[config.mk]
export PLATFORM = asap7
export DESIGN_NAME = memory_access_stage_flat
export DESIGN_NICKNAME = d
export VERILOG_FILES = /design/src/rtl/memory_access_stage_if.sv /design/src/rtl/memory_access_stage.sv /design/src/flat_wrapper.sv
export SDC_FILE = /design/constraint.sdc
export NUM_CORES = 1
export LEC_CHECK = 0
export ABC_AREA = 1
export ABC_CLOCK_PERIOD_IN_PS = 438
export BUFFER_PORTS_ARGS = -buffer_cell BUFx4_ASAP7_75t_R
export CAP_MARGIN = 10
export CORE_ASPECT_RATIO = 0.9
export CORE_MARGIN = 1
export CORE_UTILIZATION = 58
export CORNER = BC
export DETAILED_ROUTE_END_ITERATION = 16
export PLACE_DENSITY = 0.9
export SYNTH_ARGS = -nofsm -noshare
export SYNTH_HDL_FRONTEND = slang
export SYNTH_SLANG_ARGS = --single-unit
[constraint.sdc]
# times in ps, capacitances in fF
create_clock -name CLK -period 438 [get_ports CLK]
set_input_delay 43.8 -clock CLK [delete_from_list [all_inputs] [get_ports CLK]]
set_output_delay 43.8 -clock CLK [all_outputs]
set_load 5 [all_outputs]
[src/rtl/memory_access_stage_if.sv]
// Data-cache request/response bus between the memory-access stage (master)
// and the data cache (slave).
interface memory_access_stage_if;
    // A request transfers on a rising edge where DCACHE_REQ_VALID and DCACHE_REQ_READY are both 1;
    // once VALID rises, WRITE/ADDR/WSTRB/WDATA stay stable until that edge. RESP_VALID has no ready.
    logic        DCACHE_REQ_VALID;
    logic        DCACHE_REQ_READY;
    logic        DCACHE_REQ_WRITE;
    logic [31:0] DCACHE_ADDR;
    logic [3:0]  DCACHE_WSTRB;
    logic [31:0] DCACHE_WDATA;
    logic        DCACHE_RESP_VALID;
    logic [31:0] DCACHE_RDATA;

    modport master (
        output DCACHE_REQ_VALID, DCACHE_REQ_WRITE, DCACHE_ADDR, DCACHE_WSTRB, DCACHE_WDATA,
        input  DCACHE_REQ_READY, DCACHE_RESP_VALID, DCACHE_RDATA
    );

    modport slave (
        input  DCACHE_REQ_VALID, DCACHE_REQ_WRITE, DCACHE_ADDR, DCACHE_WSTRB, DCACHE_WDATA,
        output DCACHE_REQ_READY, DCACHE_RESP_VALID, DCACHE_RDATA
    );
endinterface

[src/rtl/memory_access_stage.sv]
// Memory-access pipeline stage: turns loads/stores into data-cache requests and registers write-back.
// Optional macro MEMORY_ACCESS_STAGE_MISALIGN_TRAP_EN: misaligned accesses flag MISALIGNED_OUT instead of issuing.
module memory_access_stage (
    input  logic                         CLK,
    input  logic                         RESET,
    input  logic                         CLEAR_MEMORY_STAGE,
    input  logic [31:0]                  ALU_IN,
    input  logic [4:0]                   RD_ADDRESS_IN,
    input  logic                         RD_WRITE_ENABLE_IN,
    input  logic [2:0]                   DATA_CACHE_LOAD_IN,
    input  logic [1:0]                   DATA_CACHE_STORE_IN,
    input  logic [31:0]                  DATA_CACHE_STORE_DATA_IN,
    memory_access_stage_if.master        dcache,
    output logic                         STALL_MEMORY_STAGE,
    output logic [4:0]                   RD_ADDRESS_OUT,
    output logic [31:0]                  RD_DATA_OUT,
    output logic                         RD_WRITE_ENABLE_OUT,
    output logic                         MISALIGNED_OUT,
    output logic [1:0]                   STATE_OUT
);
    typedef enum logic [1:0] {IDLE = 2'd0, REQ = 2'd1, WAIT = 2'd2} state_t;

    localparam logic [2:0] LD_LB = 3'd1, LD_LBU = 3'd2, LD_LH = 3'd3, LD_LHU = 3'd4, LD_LW = 3'd5;
    localparam logic [1:0] ST_SB = 2'd1, ST_SH = 2'd2, ST_SW = 2'd3;

    state_t      state;
    logic [1:0]  lane_q;
    logic [2:0]  load_q;
    logic [4:0]  rd_addr_q;
    logic        rd_we_q;
    logic        req_write_q;
    logic [31:0] req_addr_q;
    logic [3:0]  req_wstrb_q;
    logic [31:0] req_wdata_q;

    logic        in_is_load;
    logic        in_is_store;
    logic        in_bubble;
    logic        trap;
    logic [3:0]  st_wstrb;
    logic [31:0] st_wdata;
    logic [7:0]  load_byte;
    logic [15:0] load_half;
    logic [31:0] load_data;

    // Codes 110/111 decode as "no load"; a load always wins over a simultaneous store.
    assign in_is_load  = (DATA_CACHE_LOAD_IN != 3'd0) && (DATA_CACHE_LOAD_IN <= LD_LW);
    assign in_is_store = (DATA_CACHE_STORE_IN != 2'd0);
    assign in_bubble   = CLEAR_MEMORY_STAGE || (!in_is_load && !in_is_store);

`ifdef MEMORY_ACCESS_STAGE_MISALIGN_TRAP_EN
    logic in_misaligned;
    always_comb begin
        in_misaligned = 1'b0;
        if (in_is_load) begin
            case (DATA_CACHE_LOAD_IN)
                LD_LH, LD_LHU: in_misaligned = ALU_IN[0];
                LD_LW:         in_misaligned = |ALU_IN[1:0];
                default:       in_misaligned = 1'b0;
            endcase
        end else begin
            case (DATA_CACHE_STORE_IN)
                ST_SH:   in_misaligned = ALU_IN[0];
                ST_SW:   in_misaligned = |ALU_IN[1:0];
                default: in_misaligned = 1'b0;
            endcase
        end
    end
    assign trap = in_misaligned;
`else
    assign trap = 1'b0;
`endif

    always_comb begin
        st_wstrb = 4'b0000;
        st_wdata = 32'h0;
        case (DATA_CACHE_STORE_IN)
            ST_SB: begin
                st_wstrb = 4'b0001 << ALU_IN[1:0];
                st_wdata = {4{DATA_CACHE_STORE_DATA_IN[7:0]}};
            end
            ST_SH: begin
                st_wstrb = 4'b0011 << {ALU_IN[1], 1'b0};
                st_wdata = {2{DATA_CACHE_STORE_DATA_IN[15:0]}};
            end
            ST_SW: begin
                st_wstrb = 4'b1111;
                st_wdata = DATA_CACHE_STORE_DATA_IN;
            end
            default: begin
                st_wstrb = 4'b0000;
                st_wdata = 32'h0;
            end
        endcase
    end

    always_comb begin
        case (lane_q)
            2'd0:    load_byte = dcache.DCACHE_RDATA[7:0];
            2'd1:    load_byte = dcache.DCACHE_RDATA[15:8];
            2'd2:    load_byte = dcache.DCACHE_RDATA[23:16];
            default: load_byte = dcache.DCACHE_RDATA[31:24];
        endcase
        load_half = lane_q[1] ? dcache.DCACHE_RDATA[31:16] : dcache.DCACHE_RDATA[15:0];
        case (load_q)
            LD_LB:   load_data = {{24{load_byte[7]}}, load_byte};
            LD_LBU:  load_data = {24'h0, load_byte};
            LD_LH:   load_data = {{16{load_half[15]}}, load_half};
            LD_LHU:  load_data = {16'h0, load_half};
            default: load_data = dcache.DCACHE_RDATA;
        endcase
    end

    assign STALL_MEMORY_STAGE      = (state != IDLE);
    assign STATE_OUT               = state;
    assign dcache.DCACHE_REQ_VALID = (state == REQ);
    assign dcache.DCACHE_REQ_WRITE = req_write_q;
    assign dcache.DCACHE_ADDR      = req_addr_q;
    assign dcache.DCACHE_WSTRB     = req_wstrb_q;
    assign dcache.DCACHE_WDATA     = req_wdata_q;

    always_ff @(posedge CLK) begin
        if (RESET) begin
            state               <= IDLE;
            lane_q              <= 2'd0;
            load_q              <= 3'd0;
            rd_addr_q           <= 5'd0;
            rd_we_q             <= 1'b0;
            req_write_q         <= 1'b0;
            req_addr_q          <= 32'h0;
            req_wstrb_q         <= 4'b0000;
            req_wdata_q         <= 32'h0;
            RD_ADDRESS_OUT      <= 5'd0;
            RD_DATA_OUT         <= 32'h0;
            RD_WRITE_ENABLE_OUT <= 1'b0;
            MISALIGNED_OUT      <= 1'b0;
        end else begin
            RD_WRITE_ENABLE_OUT <= 1'b0;
            MISALIGNED_OUT      <= 1'b0;
            case (state)
                IDLE: begin
                    if (in_bubble) begin
                        RD_DATA_OUT         <= ALU_IN;
                        RD_ADDRESS_OUT      <= RD_ADDRESS_IN;
                        RD_WRITE_ENABLE_OUT <= RD_WRITE_ENABLE_IN && !CLEAR_MEMORY_STAGE;
                    end else if (trap) begin
                        MISALIGNED_OUT <= 1'b1;
                    end else begin
                        lane_q      <= ALU_IN[1:0];
                        load_q      <= in_is_load ? DATA_CACHE_LOAD_IN : 3'd0;
                        rd_addr_q   <= RD_ADDRESS_IN;
                        rd_we_q     <= RD_WRITE_ENABLE_IN;
                        req_write_q <= !in_is_load;
                        req_addr_q  <= {ALU_IN[31:2], 2'b00};
                        req_wstrb_q <= in_is_load ? 4'b0000 : st_wstrb;
                        req_wdata_q <= in_is_load ? 32'h0 : st_wdata;
                        state       <= REQ;
                    end
                end
                REQ: begin
                    if (dcache.DCACHE_REQ_READY) begin
                        state <= req_write_q ? IDLE : WAIT;
                    end
                end
                WAIT: begin
                    if (dcache.DCACHE_RESP_VALID) begin
                        RD_DATA_OUT         <= load_data;
                        RD_ADDRESS_OUT      <= rd_addr_q;
                        RD_WRITE_ENABLE_OUT <= rd_we_q;
                        state               <= IDLE;
                    end
                end
                default: state <= IDLE;
            endcase
        end
    end
endmodule

[src/flat_wrapper.sv]
// flat-port wrapper written by rule: the top's interface ports become plain ports
module memory_access_stage_flat 
  (CLK, RESET, CLEAR_MEMORY_STAGE, ALU_IN, RD_ADDRESS_IN, RD_WRITE_ENABLE_IN, DATA_CACHE_LOAD_IN, DATA_CACHE_STORE_IN, DATA_CACHE_STORE_DATA_IN, STALL_MEMORY_STAGE, RD_ADDRESS_OUT, RD_DATA_OUT, RD_WRITE_ENABLE_OUT, MISALIGNED_OUT, STATE_OUT, dcache_DCACHE_REQ_VALID, dcache_DCACHE_REQ_WRITE, dcache_DCACHE_ADDR, dcache_DCACHE_WSTRB, dcache_DCACHE_WDATA, dcache_DCACHE_REQ_READY, dcache_DCACHE_RESP_VALID, dcache_DCACHE_RDATA);
  memory_access_stage_if dcache_i ();
  input  logic CLK;
  input  logic RESET;
  input  logic CLEAR_MEMORY_STAGE;
  input  logic [31:0] ALU_IN;
  input  logic [4:0] RD_ADDRESS_IN;
  input  logic RD_WRITE_ENABLE_IN;
  input  logic [2:0] DATA_CACHE_LOAD_IN;
  input  logic [1:0] DATA_CACHE_STORE_IN;
  input  logic [31:0] DATA_CACHE_STORE_DATA_IN;
  output logic STALL_MEMORY_STAGE;
  output logic [4:0] RD_ADDRESS_OUT;
  output logic [31:0] RD_DATA_OUT;
  output logic RD_WRITE_ENABLE_OUT;
  output logic MISALIGNED_OUT;
  output logic [1:0] STATE_OUT;
  output wire logic [$bits(dcache_i.DCACHE_REQ_VALID)-1:0] dcache_DCACHE_REQ_VALID;
  output wire logic [$bits(dcache_i.DCACHE_REQ_WRITE)-1:0] dcache_DCACHE_REQ_WRITE;
  output wire logic [$bits(dcache_i.DCACHE_ADDR)-1:0] dcache_DCACHE_ADDR;
  output wire logic [$bits(dcache_i.DCACHE_WSTRB)-1:0] dcache_DCACHE_WSTRB;
  output wire logic [$bits(dcache_i.DCACHE_WDATA)-1:0] dcache_DCACHE_WDATA;
  input wire logic [$bits(dcache_i.DCACHE_REQ_READY)-1:0] dcache_DCACHE_REQ_READY;
  input wire logic [$bits(dcache_i.DCACHE_RESP_VALID)-1:0] dcache_DCACHE_RESP_VALID;
  input wire logic [$bits(dcache_i.DCACHE_RDATA)-1:0] dcache_DCACHE_RDATA;
  assign dcache_DCACHE_REQ_VALID = dcache_i.DCACHE_REQ_VALID;
  assign dcache_DCACHE_REQ_WRITE = dcache_i.DCACHE_REQ_WRITE;
  assign dcache_DCACHE_ADDR = dcache_i.DCACHE_ADDR;
  assign dcache_DCACHE_WSTRB = dcache_i.DCACHE_WSTRB;
  assign dcache_DCACHE_WDATA = dcache_i.DCACHE_WDATA;
  assign dcache_i.DCACHE_REQ_READY = dcache_DCACHE_REQ_READY;
  assign dcache_i.DCACHE_RESP_VALID = dcache_DCACHE_RESP_VALID;
  assign dcache_i.DCACHE_RDATA = dcache_DCACHE_RDATA;
  memory_access_stage u_core (.CLK(CLK), .RESET(RESET), .CLEAR_MEMORY_STAGE(CLEAR_MEMORY_STAGE), .ALU_IN(ALU_IN), .RD_ADDRESS_IN(RD_ADDRESS_IN), .RD_WRITE_ENABLE_IN(RD_WRITE_ENABLE_IN), .DATA_CACHE_LOAD_IN(DATA_CACHE_LOAD_IN), .DATA_CACHE_STORE_IN(DATA_CACHE_STORE_IN), .DATA_CACHE_STORE_DATA_IN(DATA_CACHE_STORE_DATA_IN), .dcache(dcache_i), .STALL_MEMORY_STAGE(STALL_MEMORY_STAGE), .RD_ADDRESS_OUT(RD_ADDRESS_OUT), .RD_DATA_OUT(RD_DATA_OUT), .RD_WRITE_ENABLE_OUT(RD_WRITE_ENABLE_OUT), .MISALIGNED_OUT(MISALIGNED_OUT), .STATE_OUT(STATE_OUT));
endmodule
==> reports/results.md, run 1 <==
| Step | Item | This run |
| --- | --- | --- |
| run status | Status | finished clean |
| sta | Slew at the pin closest to its max-slew limit | 170 ps |
| clock network | Post_cts resized | 0 |
| min path | Hold WC Path Type | in2reg |
| route | Via density per instance | 6.89 |
| logic synthesis | Cell Area, Synth | 106 sq um |
| power | Power per unit of standard cell area | 11,500 mW/mm^2 |
| sta | Top achievable clock speed | 3340 MHz |
| logic synthesis | Library cell with the highest instance count after synthesis | INVx1 |
| floorplan | Number of rows in the core area | 47 |
| setup path | Slowest cell delay on critical path | 85 ps |
| floorplan | Die boundary width | 16.3 microns |
| flow run | Max-cap violations | 0 |
| grt | All-Layer GR Usage | 0.124 |
| setup path | Worst reg2reg startpoint | u_core.STATE_OUT[0] |
| sta | Sum of negative setup slack | 0 ps |
| route | Number of nets with antenna violations after detailed routing | 0 |
| route | Routed WL per cell | 2.06 microns |
| logic synthesis | Yosys warns | 1 |
| route | Detail Route M3 WL | 1120 microns |
| logic synthesis | Flip-flop and latch count after synthesis | 118 |
| setup path | Number of cells traversed by the worst register-to-register path | 8 |
| place | Global placer's final weighted congestion | 0.567 |
| setup path | Crit-path slowest cell | INVx1 |
| route | Routed length on M4 | 295 microns |
| setup path | Kind of critical path | reg2reg |
| route | Total vias in the final route | 8,218 |
| setup path | Total stage count of the critical path | 8 |
| cells and area | Fraction of final layout cells sized beyond drive strength 1 | 0.287 |
| sta | Post-Route Skew | 3.65 ps |
| logic synthesis | Share of flip-flops with an asynchronous set or reset after synthesis | 0 |
| grt | Maximum number of pins on one net before global-route repair | 65 |
| setup path | Flop2flop setup slack | 138 ps |
| route | Initial DRC count | 184 |
| floorplan | Core Footprint | 180 sq um |
| clock network | # H-tree levels | 4 |
| grt | Vias in the first global route | 7,878 |
| clock network | Count of hold buffers inserted by post-cts repair | 0 |
| route | Post-route DRC violation count | 0 |
| setup path | Cell breakdown of the critical path | BUFx3, INVx2, NOR2x2, INVx1, NOR2x1, AO21x1, NAND2x1, AOI21x1 |
| logic synthesis | Commonest register cell after synthesis | DFFHQNx1 |
| setup path | Signal arrival time at the worst endpoint | 356 ps |
| floorplan | Initial core utilization | 0.589 |
| setup path | Top delay family on crit path | buffers and inverters |
| logic synthesis | Synthesized area per cell | 0.118 sq um |
| clock network | Clock Pin Slew Worst Setup and Hold Paths | 12 ps |
| cells and area | Fill cells | 900 |
| floorplan | I/O pin total | 224 |
| cells and area | Post-layout nets | 1,198 |
| route | Post-Route WL | 2460 microns |
| route | Iteration count of the initial detailed-routing pass | 4 |
| setup path | Critical path data required time | 494 ps |
| sta | Crit share post-route | 0.684 |
| cells and area | Post-route non-filler standard cell count | 1,193 |
| place | Post-Place Cells | 1,159 |
| logic synthesis | Proportion of synthesized chip area in sequential cells | 0.324 |
| place | Quantity of I/O buffers inserted on ports | 220 |
| logic synthesis | Post-synth top area share | 0.324 |
| floorplan | Floorplan die area | 241 sq um |
| clock network | Setup repair bufs after CTS | 0 |
| logic synthesis | Most area-hungry cell type in the Yosys netlist | DFFHQNx1 |
| setup path | End of the critical path | u_core.RD_ADDRESS_OUT[0] |
| clock network | Number of buffers between clock root and the deepest sink | 2 |
| setup path | Number of buffer and inverter instances along the worst setup path | 3 |
| logic synthesis | Number of distinct library cells after synthesis | 26 |
| sta | Count of final setup violators | 0 |
| setup path | Sort of element at the end of the critical path | flop |
| sta | RSZ-0062 raised after global routing | no |
| floorplan | Die height | 14.8 microns |
| power | Worst supply voltage drop on vdd | 4.45 mV |
| sta | Minimum period implied by the final worst setup slack | 300 ps |
| cells and area | Area of combinational cells with multiple inputs | 59.0 sq um |
| clock network | Clock root buffer | BUFx4 |
| grt | Remaining global-route overflow | 0 |
| place | Post-DP HPWL | 1910 microns |
| power | Leakage Power | 76.9 nW |
| clock network | Clock tree from TritonCTS | built |
| clock network | Source-to-sink clock delay at the later pin of the worst-skew pair | 61 ps |
| cells and area | Number of diodes added for antenna fixing | 0 |
| cells and area | Final core occ | 0.741 |
| setup path | Type of element launching the critical path | flop |
| route | M2 Wirelength | 882 microns |
| cells and area | Area delta synth->final | 25.8% |
| sta | Worst slew slack as a fraction of its limit | 0.470 |
| setup path | Top fanout value on the critical path | 31 |
| logic synthesis | Mapped Cells | 899 |
| clock network | Num Clock Sinks | 118 |
| clock network | CTS buffer count | 17 |
| setup path | Crit. Startpoint | u_core.STATE_OUT[0] |
| setup path | Reg-to-reg endpoint | u_core.RD_ADDRESS_OUT[0] |
| sta | Max Slew Vio Count | 0 |
| logic synthesis | Dominant cells by area after synthesis | DFFHQNx1 32%, OAI21x1 16%, AOI21x1 12% |
| grt | Wire length of the first global-routing pass | 3870 microns |
| sta | Number of hold violations in the final report | 0 |
| cells and area | Flip-flop and latch area | 34.4 sq um |
| logic synthesis | Cell types with the highest counts after synthesis | 158 x INVx1, 146 x OAI21x1, 118 x DFFHQNx1 |
[power by group]
part	internal, mW	switching (mW)
sequential	0.466	0.0268
combinational	0.189	0.288
clock	0.359	0.201
[metrics by stage]
step | hold slack [ps] | area, sq um | power [mW] | setup slack, ps
6_report | 1.84 | 133 | 1.53 | 138
4_1_cts | 0.897 | 133 | 1.53 | 153
3_5_place_dp | 36.2 | 127 | 0.979 | 148
3_3_place_gp | 35.9 | 127 | 0.976 | 154
5_1_grt | 0.312 | 133 | 1.57 | 128
2_1_floorplan | 35.2 | 106 | 0.855 | 240
[worst register-to-register path, stage delays in order, from the launching register on]
cell	delay (ps)
DFFHQNx1	34
BUFx3	31
INVx2	19
NOR2x2	47
INVx1	104
NOR2x1	19
AO21x1	20
NAND2x1	11
AOI21x1	10
[how the worst min path moves through the flow]
stage,from,endpoint,slack (ps),cells after the start
2_1_floorplan,u_core.dcache.DCACHE_ADDR[10],u_core.dcache.DCACHE_ADDR[10],35,1
3_3_place_gp,u_core.dcache.DCACHE_ADDR[14],u_core.dcache.DCACHE_ADDR[14],36,1
3_5_place_dp,u_core.dcache.DCACHE_ADDR[30],u_core.dcache.DCACHE_ADDR[30],36,1
4_1_cts,ALU_IN[12],u_core.dcache.DCACHE_ADDR[12],0.9,3
5_1_grt,ALU_IN[12],u_core.dcache.DCACHE_ADDR[12],0.3,3
6_report,ALU_IN[21],u_core.dcache.DCACHE_ADDR[21],2,3
[cells by family after synthesis]
group           count (synthesis)  synth area share
xor+xnor                        2           0.00302
buf+inv                       226             0.120
other cells                     1          0.000412
compound gates                372             0.398
simple gates                  180             0.155
flops                         118             0.324
[flip-flops by register name, indices dropped and copies added (netlist names)]
| name | cells |
|---|---|
| u_core.RD_ADDRESS_OUT | 5 |
| u_core.RD_DATA_OUT | 32 |
| u_core.RD_WRITE_ENABLE_OUT | 1 |
| u_core.STATE_OUT | 2 |
| u_core.dcache.DCACHE_ADDR | 30 |
| u_core.dcache.DCACHE_REQ_WRITE | 1 |
| u_core.dcache.DCACHE_WDATA | 32 |
| u_core.dcache.DCACHE_WSTRB | 4 |
| u_core.lane_q | 2 |
| u_core.load_q | 3 |
| u_core.rd_addr_q | 5 |
| u_core.rd_we_q | 1 |
[cell type report]
class                           instances  area share
Sequential cell                       118       0.258
Multi-Input combinational cell        554       0.442
Inverter                              161      0.0534
Clock buffer                           24      0.0400
Timing Repair Buffer                  231       0.176
Tap cell                               94      0.0205
Clock inverter                          8     0.00917
Tie cell                                3    0.000983
[routing by layer]
| layer | part of all wire | up-vias | GRT usage |
|---|---|---|---|
| M1 | - | 3268 | - |
| M2 | 0.36 | 4245 | 0.288 |
| M3 | 0.46 | 554 | 0.228 |
| M4 | 0.12 | 151 | 0.0424 |
| M5 | 0.063 | 0 | 0.0528 |
| M6 | 0 | 0 | 0 |
| M7 | 0 | - | 0 |
[layout by cell type, fill, tap and decap left out, drive strengths merged]
cell     instances
AOI211           7
BUF            255
AOI21          108
AND3             8
OAI21          146
AND2            18
NAND2           86
AO21            65
TIELO            3
NOR3             1
CKINVDC          2
XOR2             2
NAND3            3
NOR2            64
AOI22           16
AO22             9
OA21            21
DFFHQN         118
INV            167
No activity file was read; power rests on OpenSTA's default activity.
==> run 2: changes to the inputs <==
- ABC_CLOCK_PERIOD_IN_PS: 438 -> 300
- CORE_UTILIZATION: 58 -> 54
- PLACE_DENSITY: 0.9 -> 0.85
- clock period: 438 -> 300 ps (I/O delays scaled with it)
==> run 2 against run 1 <==
Cell area rose by 4.5%; count of clock-buffer cells in the layout grew 3; routed wire length grew 11%; sequential share of layout area down 1.1 points; hold slack about the same; critical endpoint is now u_core.RD_DATA_OUT[21]; setup slack got worse by 110 ps; sequential cell count stayed put; fmax is 12% higher; via count is 7.5% higher; cell count up 8.3%; clock power is 23% higher.
==> reports/results.md, run 2 (same netlist as run 1, synthesis figures left out) <==
| Step | Item | This run |
| --- | --- | --- |
| clock network | CTS buffer count | 17 |
| sta | RSZ-0062 raised after global routing | no |
| route | Post-route DRC violation count | 0 |
| min path | Hold WC Path Type | in2reg |
| floorplan | I/O pin total | 224 |
| sta | Number of hold violations in the final report | 0 |
| setup path | Crit-path slowest cell | NAND2x2 |
| sta | Slew at the pin closest to its max-slew limit | 167 ps |
| sta | Worst-case setup margin in the final layout | 32.9 ps |
| clock network | Clock root buffer | BUFx4 |
| clock network | Number of buffers between clock root and the deepest sink | 2 |
| sta | Worst slew slack as a fraction of its limit | 0.479 |
| setup path | Signal arrival time at the worst endpoint | 323 ps |
| clock network | Setup repair bufs after CTS | 0 |
| setup path | Cell breakdown of the critical path | NAND2x2, NOR2x2, NOR2x2, NAND2x2, OAI21x1, OAI21x1, AOI21x1 |
| grt | Maximum number of pins on one net before global-route repair | 41 |
| floorplan | Initial core utilization | 0.555 |
| setup path | Number of buffer and inverter instances along the worst setup path | 0 |
| grt | Remaining global-route overflow | 0 |
| floorplan | Floorplan die area | 257 sq um |
| route | Post-Route WL | 2730 microns |
| sta | Max Slew Vio Count | 0 |
| route | Total vias in the final route | 8,836 |
| setup path | Sort of element at the end of the critical path | flop |
| clock network | Clock Pin Slew Worst Setup and Hold Paths | 12 ps |
| power | Worst supply voltage drop on vdd | 5.70 mV |
| grt | Wire length of the first global-routing pass | 4220 microns |
| cells and area | Area delta synth->final | 31.4% |
| grt | All-Layer GR Usage | 0.129 |
| setup path | Top fanout value on the critical path | 32 |
| setup path | Type of element launching the critical path | flop |
| sta | Minimum period implied by the final worst setup slack | 267 ps |
| route | Initial DRC count | 157 |
| cells and area | Fraction of final layout cells sized beyond drive strength 1 | 0.344 |
| setup path | Top delay family on crit path | simple AND/OR/NAND/NOR gates |
| route | Iteration count of the initial detailed-routing pass | 3 |
| clock network | Num Clock Sinks | 118 |
| clock network | Post_cts resized | 0 |
| power | Leakage Power | 80.4 nW |
| sta | Sum of negative setup slack | 0 ps |
| place | Post-DP HPWL | 2030 microns |
| place | Quantity of I/O buffers inserted on ports | 220 |
| cells and area | Post-layout nets | 1,295 |
| cells and area | Most common library cell in the layout ignoring fill and taps | BUFx4 |
| cells and area | Number of diodes added for antenna fixing | 0 |
| run status | Status | finished clean |
| setup path | Critical path data required time | 356 ps |
| sta | Post-Route Skew | 5.33 ps |
| clock network | # H-tree levels | 4 |
| power | Power per unit of standard cell area | 15,300 mW/mm^2 |
| sta | Count of final setup violators | 0 |
| place | Global placer's final weighted congestion | 0.591 |
| clock network | Clock tree from TritonCTS | built |
| route | Via density per instance | 6.84 |
| route | Number of nets with antenna violations after detailed routing | 0 |
| floorplan | Die boundary width | 16.8 microns |
| sta | Top achievable clock speed | 3740 MHz |
| route | Routed WL per cell | 2.11 microns |
| floorplan | Die height | 15.3 microns |
| flow run | Max-cap violations | 0 |
| sta | Crit share post-route | 0.890 |
| cells and area | Commonest cells after routing, fill and taps aside | 221 x BUFx4, 157 x INVx1, 146 x OAI21x1 |
| grt | Vias in the first global route | 8,392 |
| setup path | Kind of critical path | reg2reg |
| clock network | Source-to-sink clock delay at the later pin of the worst-skew pair | 63 ps |
| setup path | Slowest cell delay on critical path | 61 ps |
| floorplan | Number of rows in the core area | 48 |
| place | Post-Place Setup Slack | 46.1 ps |
| floorplan | Core Footprint | 191 sq um |
## run 2: changes by cell type in the layout (fill, tap and decap cells not counted), sizes merged
cell / before / now
BUF: 255 / 355
CKINVDC: 2 / 0
INV: 167 / 166
## run 2: what timing repair did
item,in CTS,in global routing
endpoints found under the hold margin,68,16
hold buffers,74,15
endpoints found under the setup margin,0,0
## run 2: path summary, 6_finish.rpt
check	startpoint	to	slack (ps)	cells after the start
worst max-delay path	u_core.load_q[1]	u_core.RD_DATA_OUT[21]	33	7
worst min-delay path	ALU_IN[25]	u_core.dcache.DCACHE_ADDR[25]	2	4
worst max register to register	u_core.load_q[1]	u_core.RD_DATA_OUT[21]	33	7
worst min register to register	u_core.dcache.DCACHE_ADDR[3]	u_core.dcache.DCACHE_ADDR[3]	36	1
## run 2: where the power goes
part / switching [mW] / total, mW / leakage (nW) / internal (mW)
logic: 0.436 / 0.731 / 56.8 / 0.295
registers: 0.0387 / 0.720 / 19.1 / 0.681
clock network: 0.262 / 0.687 / 4.55 / 0.425
## run 2: routing by layer
metal	wire, microns	vias to the layer above	part of all wire	track usage
M3	1320	587	0.48	0.256
M7	0	-	0	0
M5	147	0	0.054	0.0442
M2	962	4631	0.35	0.284
M4	298	156	0.11	0.0468
M1	-	3462	-	-
M6	0	0	0	0
## run 2: final cells by class
cell class / count / area (sq um)
Multi-Input combinational cell: 554 / 59.0
Fill cell: 931 / 51.6
Sequential cell: 118 / 34.4
Timing Repair Buffer: 328 / 31.0
Inverter: 161 / 7.13
Clock buffer: 27 / 4.68
Tap cell: 96 / 2.80
Clock inverter: 5 / 0.394
Tie cell: 3 / 0.131
## run 2: worst reg2reg max path, delay by kind of cell (launching register included)
family	cells	stage delay, ps
AOI/OAI and AO/OA	3	68
and+or+nand+nor	4	136
DFF	1	58
## run 2: per-stage QoR
step / cells / util / hold WS (ps) / cell area, sq um / power, mW
2_1_floorplan: 901 / - / 33.1 / 106 / 1.25
3_5_place_dp: 1171 / 0.669 / 36.3 / 128 / 1.44
3_3_place_gp: 1171 / 0.669 / 35.8 / 128 / 1.43
4_1_cts: 1277 / 0.724 / 0.105 / 138 / 2.13
6_report: 1292 / 0.730 / 1.88 / 139 / 2.14
5_1_grt: 1292 / 0.730 / 0.186 / 139 / 2.19
==> run 3: changes to the inputs <==
- CORE_ASPECT_RATIO: 0.9 -> 0.5
- GPL_ROUTABILITY_DRIVEN: default -> 0
- TNS_END_PERCENT: default -> 20
==> run 3 against run 2 <==
Clock power up 21%; non-clock buffer count down 1; critical path type unchanged; hold slack better by 0.62 ps; total power up 6.7%; routed wire length down 3.2%; highest routed layer unchanged; register-to-register slack better by 14 ps; via count about the same; sequential cell count unchanged.
==> reports/results.md, run 3 (same netlist as run 1, synthesis figures left out) <==
| Step | Item | This run |
| --- | --- | --- |
| run status | Status | finished clean |
| clock network | Number of buffers between clock root and the deepest sink | 2 |
| setup path | Top delay family on crit path | simple AND/OR/NAND/NOR gates |
| cells and area | Fin area | 140 sq um |
| route | M2 Wirelength | 943 microns |
| sta | Sum of negative setup slack | 0 ps |
| sta | Crit share post-route | 0.844 |
| route | Post-Route WL | 2640 microns |
| setup path | Number of buffer and inverter instances along the worst setup path | 0 |
| min path | Hold Crit Endpoint | u_core.load_q[0] |
| cells and area | Fill cells | 935 |
| clock network | CTS buffer count | 17 |
| grt | All-Layer GR Usage | 0.127 |
| clock network | Clock root buffer | BUFx4 |
| place | Cell area after placement | 127 sq um |
| sta | Post-Route Skew | 4.34 ps |
| clock network | Source-to-sink clock delay at the later pin of the worst-skew pair | 63 ps |
| cells and area | Area of combinational cells with multiple inputs | 59.0 sq um |
| grt | Remaining global-route overflow | 0 |
| route | Total vias in the final route | 8,841 |
| sta | Worst slew slack as a fraction of its limit | 0.535 |
| route | Iteration count of the initial detailed-routing pass | 4 |
| floorplan | Number of rows in the core area | 36 |
| route | Initial DRC count | 137 |
| cells and area | Flip-flop and latch area | 34.4 sq um |
| clock network | Setup repair bufs after CTS | 0 |
| route | Post-route DRC violation count | 0 |
| clock network | Clock Pin Slew Worst Setup and Hold Paths | 12 ps |
| min path | Hold path depth | 4 |
| floorplan | Initial core utilization | 0.552 |
| power | Worst supply voltage drop on vdd | 5.10 mV |
| cells and area | Commonest cells after routing, fill and taps aside | 221 x BUFx4, 157 x INVx1, 146 x OAI21x1 |
| clock network | Num Clock Sinks | 118 |
| setup path | Top fanout value on the critical path | 32 |
| setup path | Cell breakdown of the critical path | NAND2x2, NOR2x2, NOR2x2, NAND2x2, OAI21x1, OAI21x1, AOI21x1 |
| grt | Maximum number of pins on one net before global-route repair | 50 |
| setup path | Number of cells traversed by the worst register-to-register path | 7 |
| setup path | Signal arrival time at the worst endpoint | 311 ps |
| cells and area | Area delta synth->final | 31.7% |
| setup path | Type of element launching the critical path | flop |
| setup path | Slowest cell delay on critical path | 70 ps |
| place | Post-DP HPWL | 1950 microns |
| flow run | Max-cap violations | 0 |
| grt | Wire length of the first global-routing pass | 4210 microns |
| clock network | Clock tree from TritonCTS | built |
| cells and area | Fraction of final layout cells sized beyond drive strength 1 | 0.344 |
| setup path | Crit-path slowest cell | NAND2x2 |
| floorplan | Core Footprint | 192 sq um |
| route | Detail Route M3 WL | 1260 microns |
| setup path | Reg-to-reg endpoint | u_core.RD_DATA_OUT[27] |
| power | Power per unit of standard cell area | 16,300 mW/mm^2 |
| route | Routed length on M4 | 283 microns |
| sta | RSZ-0062 raised after global routing | no |
| setup path | Worst reg2reg startpoint | u_core.load_q[1] |
| route | Via density per instance | 6.98 |
| floorplan | Die boundary width | 21.8 microns |
| clock network | # H-tree levels | 4 |
| sta | Top achievable clock speed | 3950 MHz |
| setup path | Critical path data required time | 358 ps |
| cells and area | Most common library cell in the layout ignoring fill and taps | BUFx4 |
| sta | Count of final setup violators | 0 |
| route | Number of nets with antenna violations after detailed routing | 0 |
| sta | Slew at the pin closest to its max-slew limit | 149 ps |
| setup path | Kind of critical path | reg2reg |
| sta | Final-layout worst hold slack | 2.50 ps |
| cells and area | Post-layout nets | 1,294 |
| floorplan | I/O pin total | 224 |
| min path | Hold path startpoint | DATA_CACHE_LOAD_IN[0] |
| setup path | Sort of element at the end of the critical path | flop |
| min path | Hold WC Path Type | in2reg |
| power | Leakage Power | 81.6 nW |
| route | Routed WL per cell | 2.08 microns |
| floorplan | Floorplan die area | 260 sq um |
| grt | Vias in the first global route | 8,440 |
| clock network | Post_cts resized | 0 |
| cells and area | Number of diodes added for antenna fixing | 0 |
| sta | Minimum period implied by the final worst setup slack | 253 ps |
| clock network | Count of hold buffers inserted by post-cts repair | 84 |
| setup path | Flop2flop setup slack | 47 ps |
| floorplan | Die height | 11.9 microns |
| sta | Number of hold violations in the final report | 0 |
| place | Quantity of I/O buffers inserted on ports | 220 |
| sta | Max Slew Vio Count | 0 |
## run 3: per-layer routing
layer / track usage / part of all wire
M7: 0 / 0
M6: 0 / 0
M5: 0.0450 / 0.056
M4: 0.0479 / 0.11
M3: 0.252 / 0.48
M2: 0.275 / 0.36
## run 3: metrics by stage
stage               setup slack [ps]  total power, mW  cells   util
floorplan                        102             1.25    901      -
global placement                51.1             1.43   1146  0.661
detailed placement              46.9             1.43   1146  0.661
CTS                             52.2             2.28   1262  0.726
global route                    37.8             2.34   1267  0.727
finish                          46.9             2.28   1267  0.727
## run 3: report_power, final
group / internal (mW) / switching [mW]
clock: 0.554 / 0.280
sequential: 0.681 / 0.0377
combinational: 0.296 / 0.433
## run 3: layout make-up
type,instances,share of cell area
timing repair buffer,327,0.220
tap,72,0.0150
inverter,161,0.0510
clock buffer,27,0.0415
clock inverter,5,0.00334
tie,3,0.000939
multi-input combinational,554,0.422
sequential,118,0.246
## run 3: worst max-delay path by stage
stage	startpoint	to	slack, ps	cells past startpoint
floorplan	u_core.load_q[0]	u_core.RD_DATA_OUT[16]	102	8
global placement	u_core.load_q[1]	u_core.RD_DATA_OUT[21]	51	7
detailed placement	u_core.load_q[1]	u_core.RD_DATA_OUT[20]	47	7
CTS	u_core.load_q[1]	u_core.RD_DATA_OUT[20]	52	7
global route	u_core.load_q[1]	u_core.RD_DATA_OUT[21]	38	7
finish	u_core.load_q[1]	u_core.RD_DATA_OUT[27]	47	7
## run 3: worst reg2reg max path: stages (launching register included)
cell and delay [ps]:
DFFHQNx1 59, NAND2x2 12, NOR2x2 26, NOR2x2 35, NAND2x2 70, OAI21x1 25, OAI21x1 14, AOI21x1 9
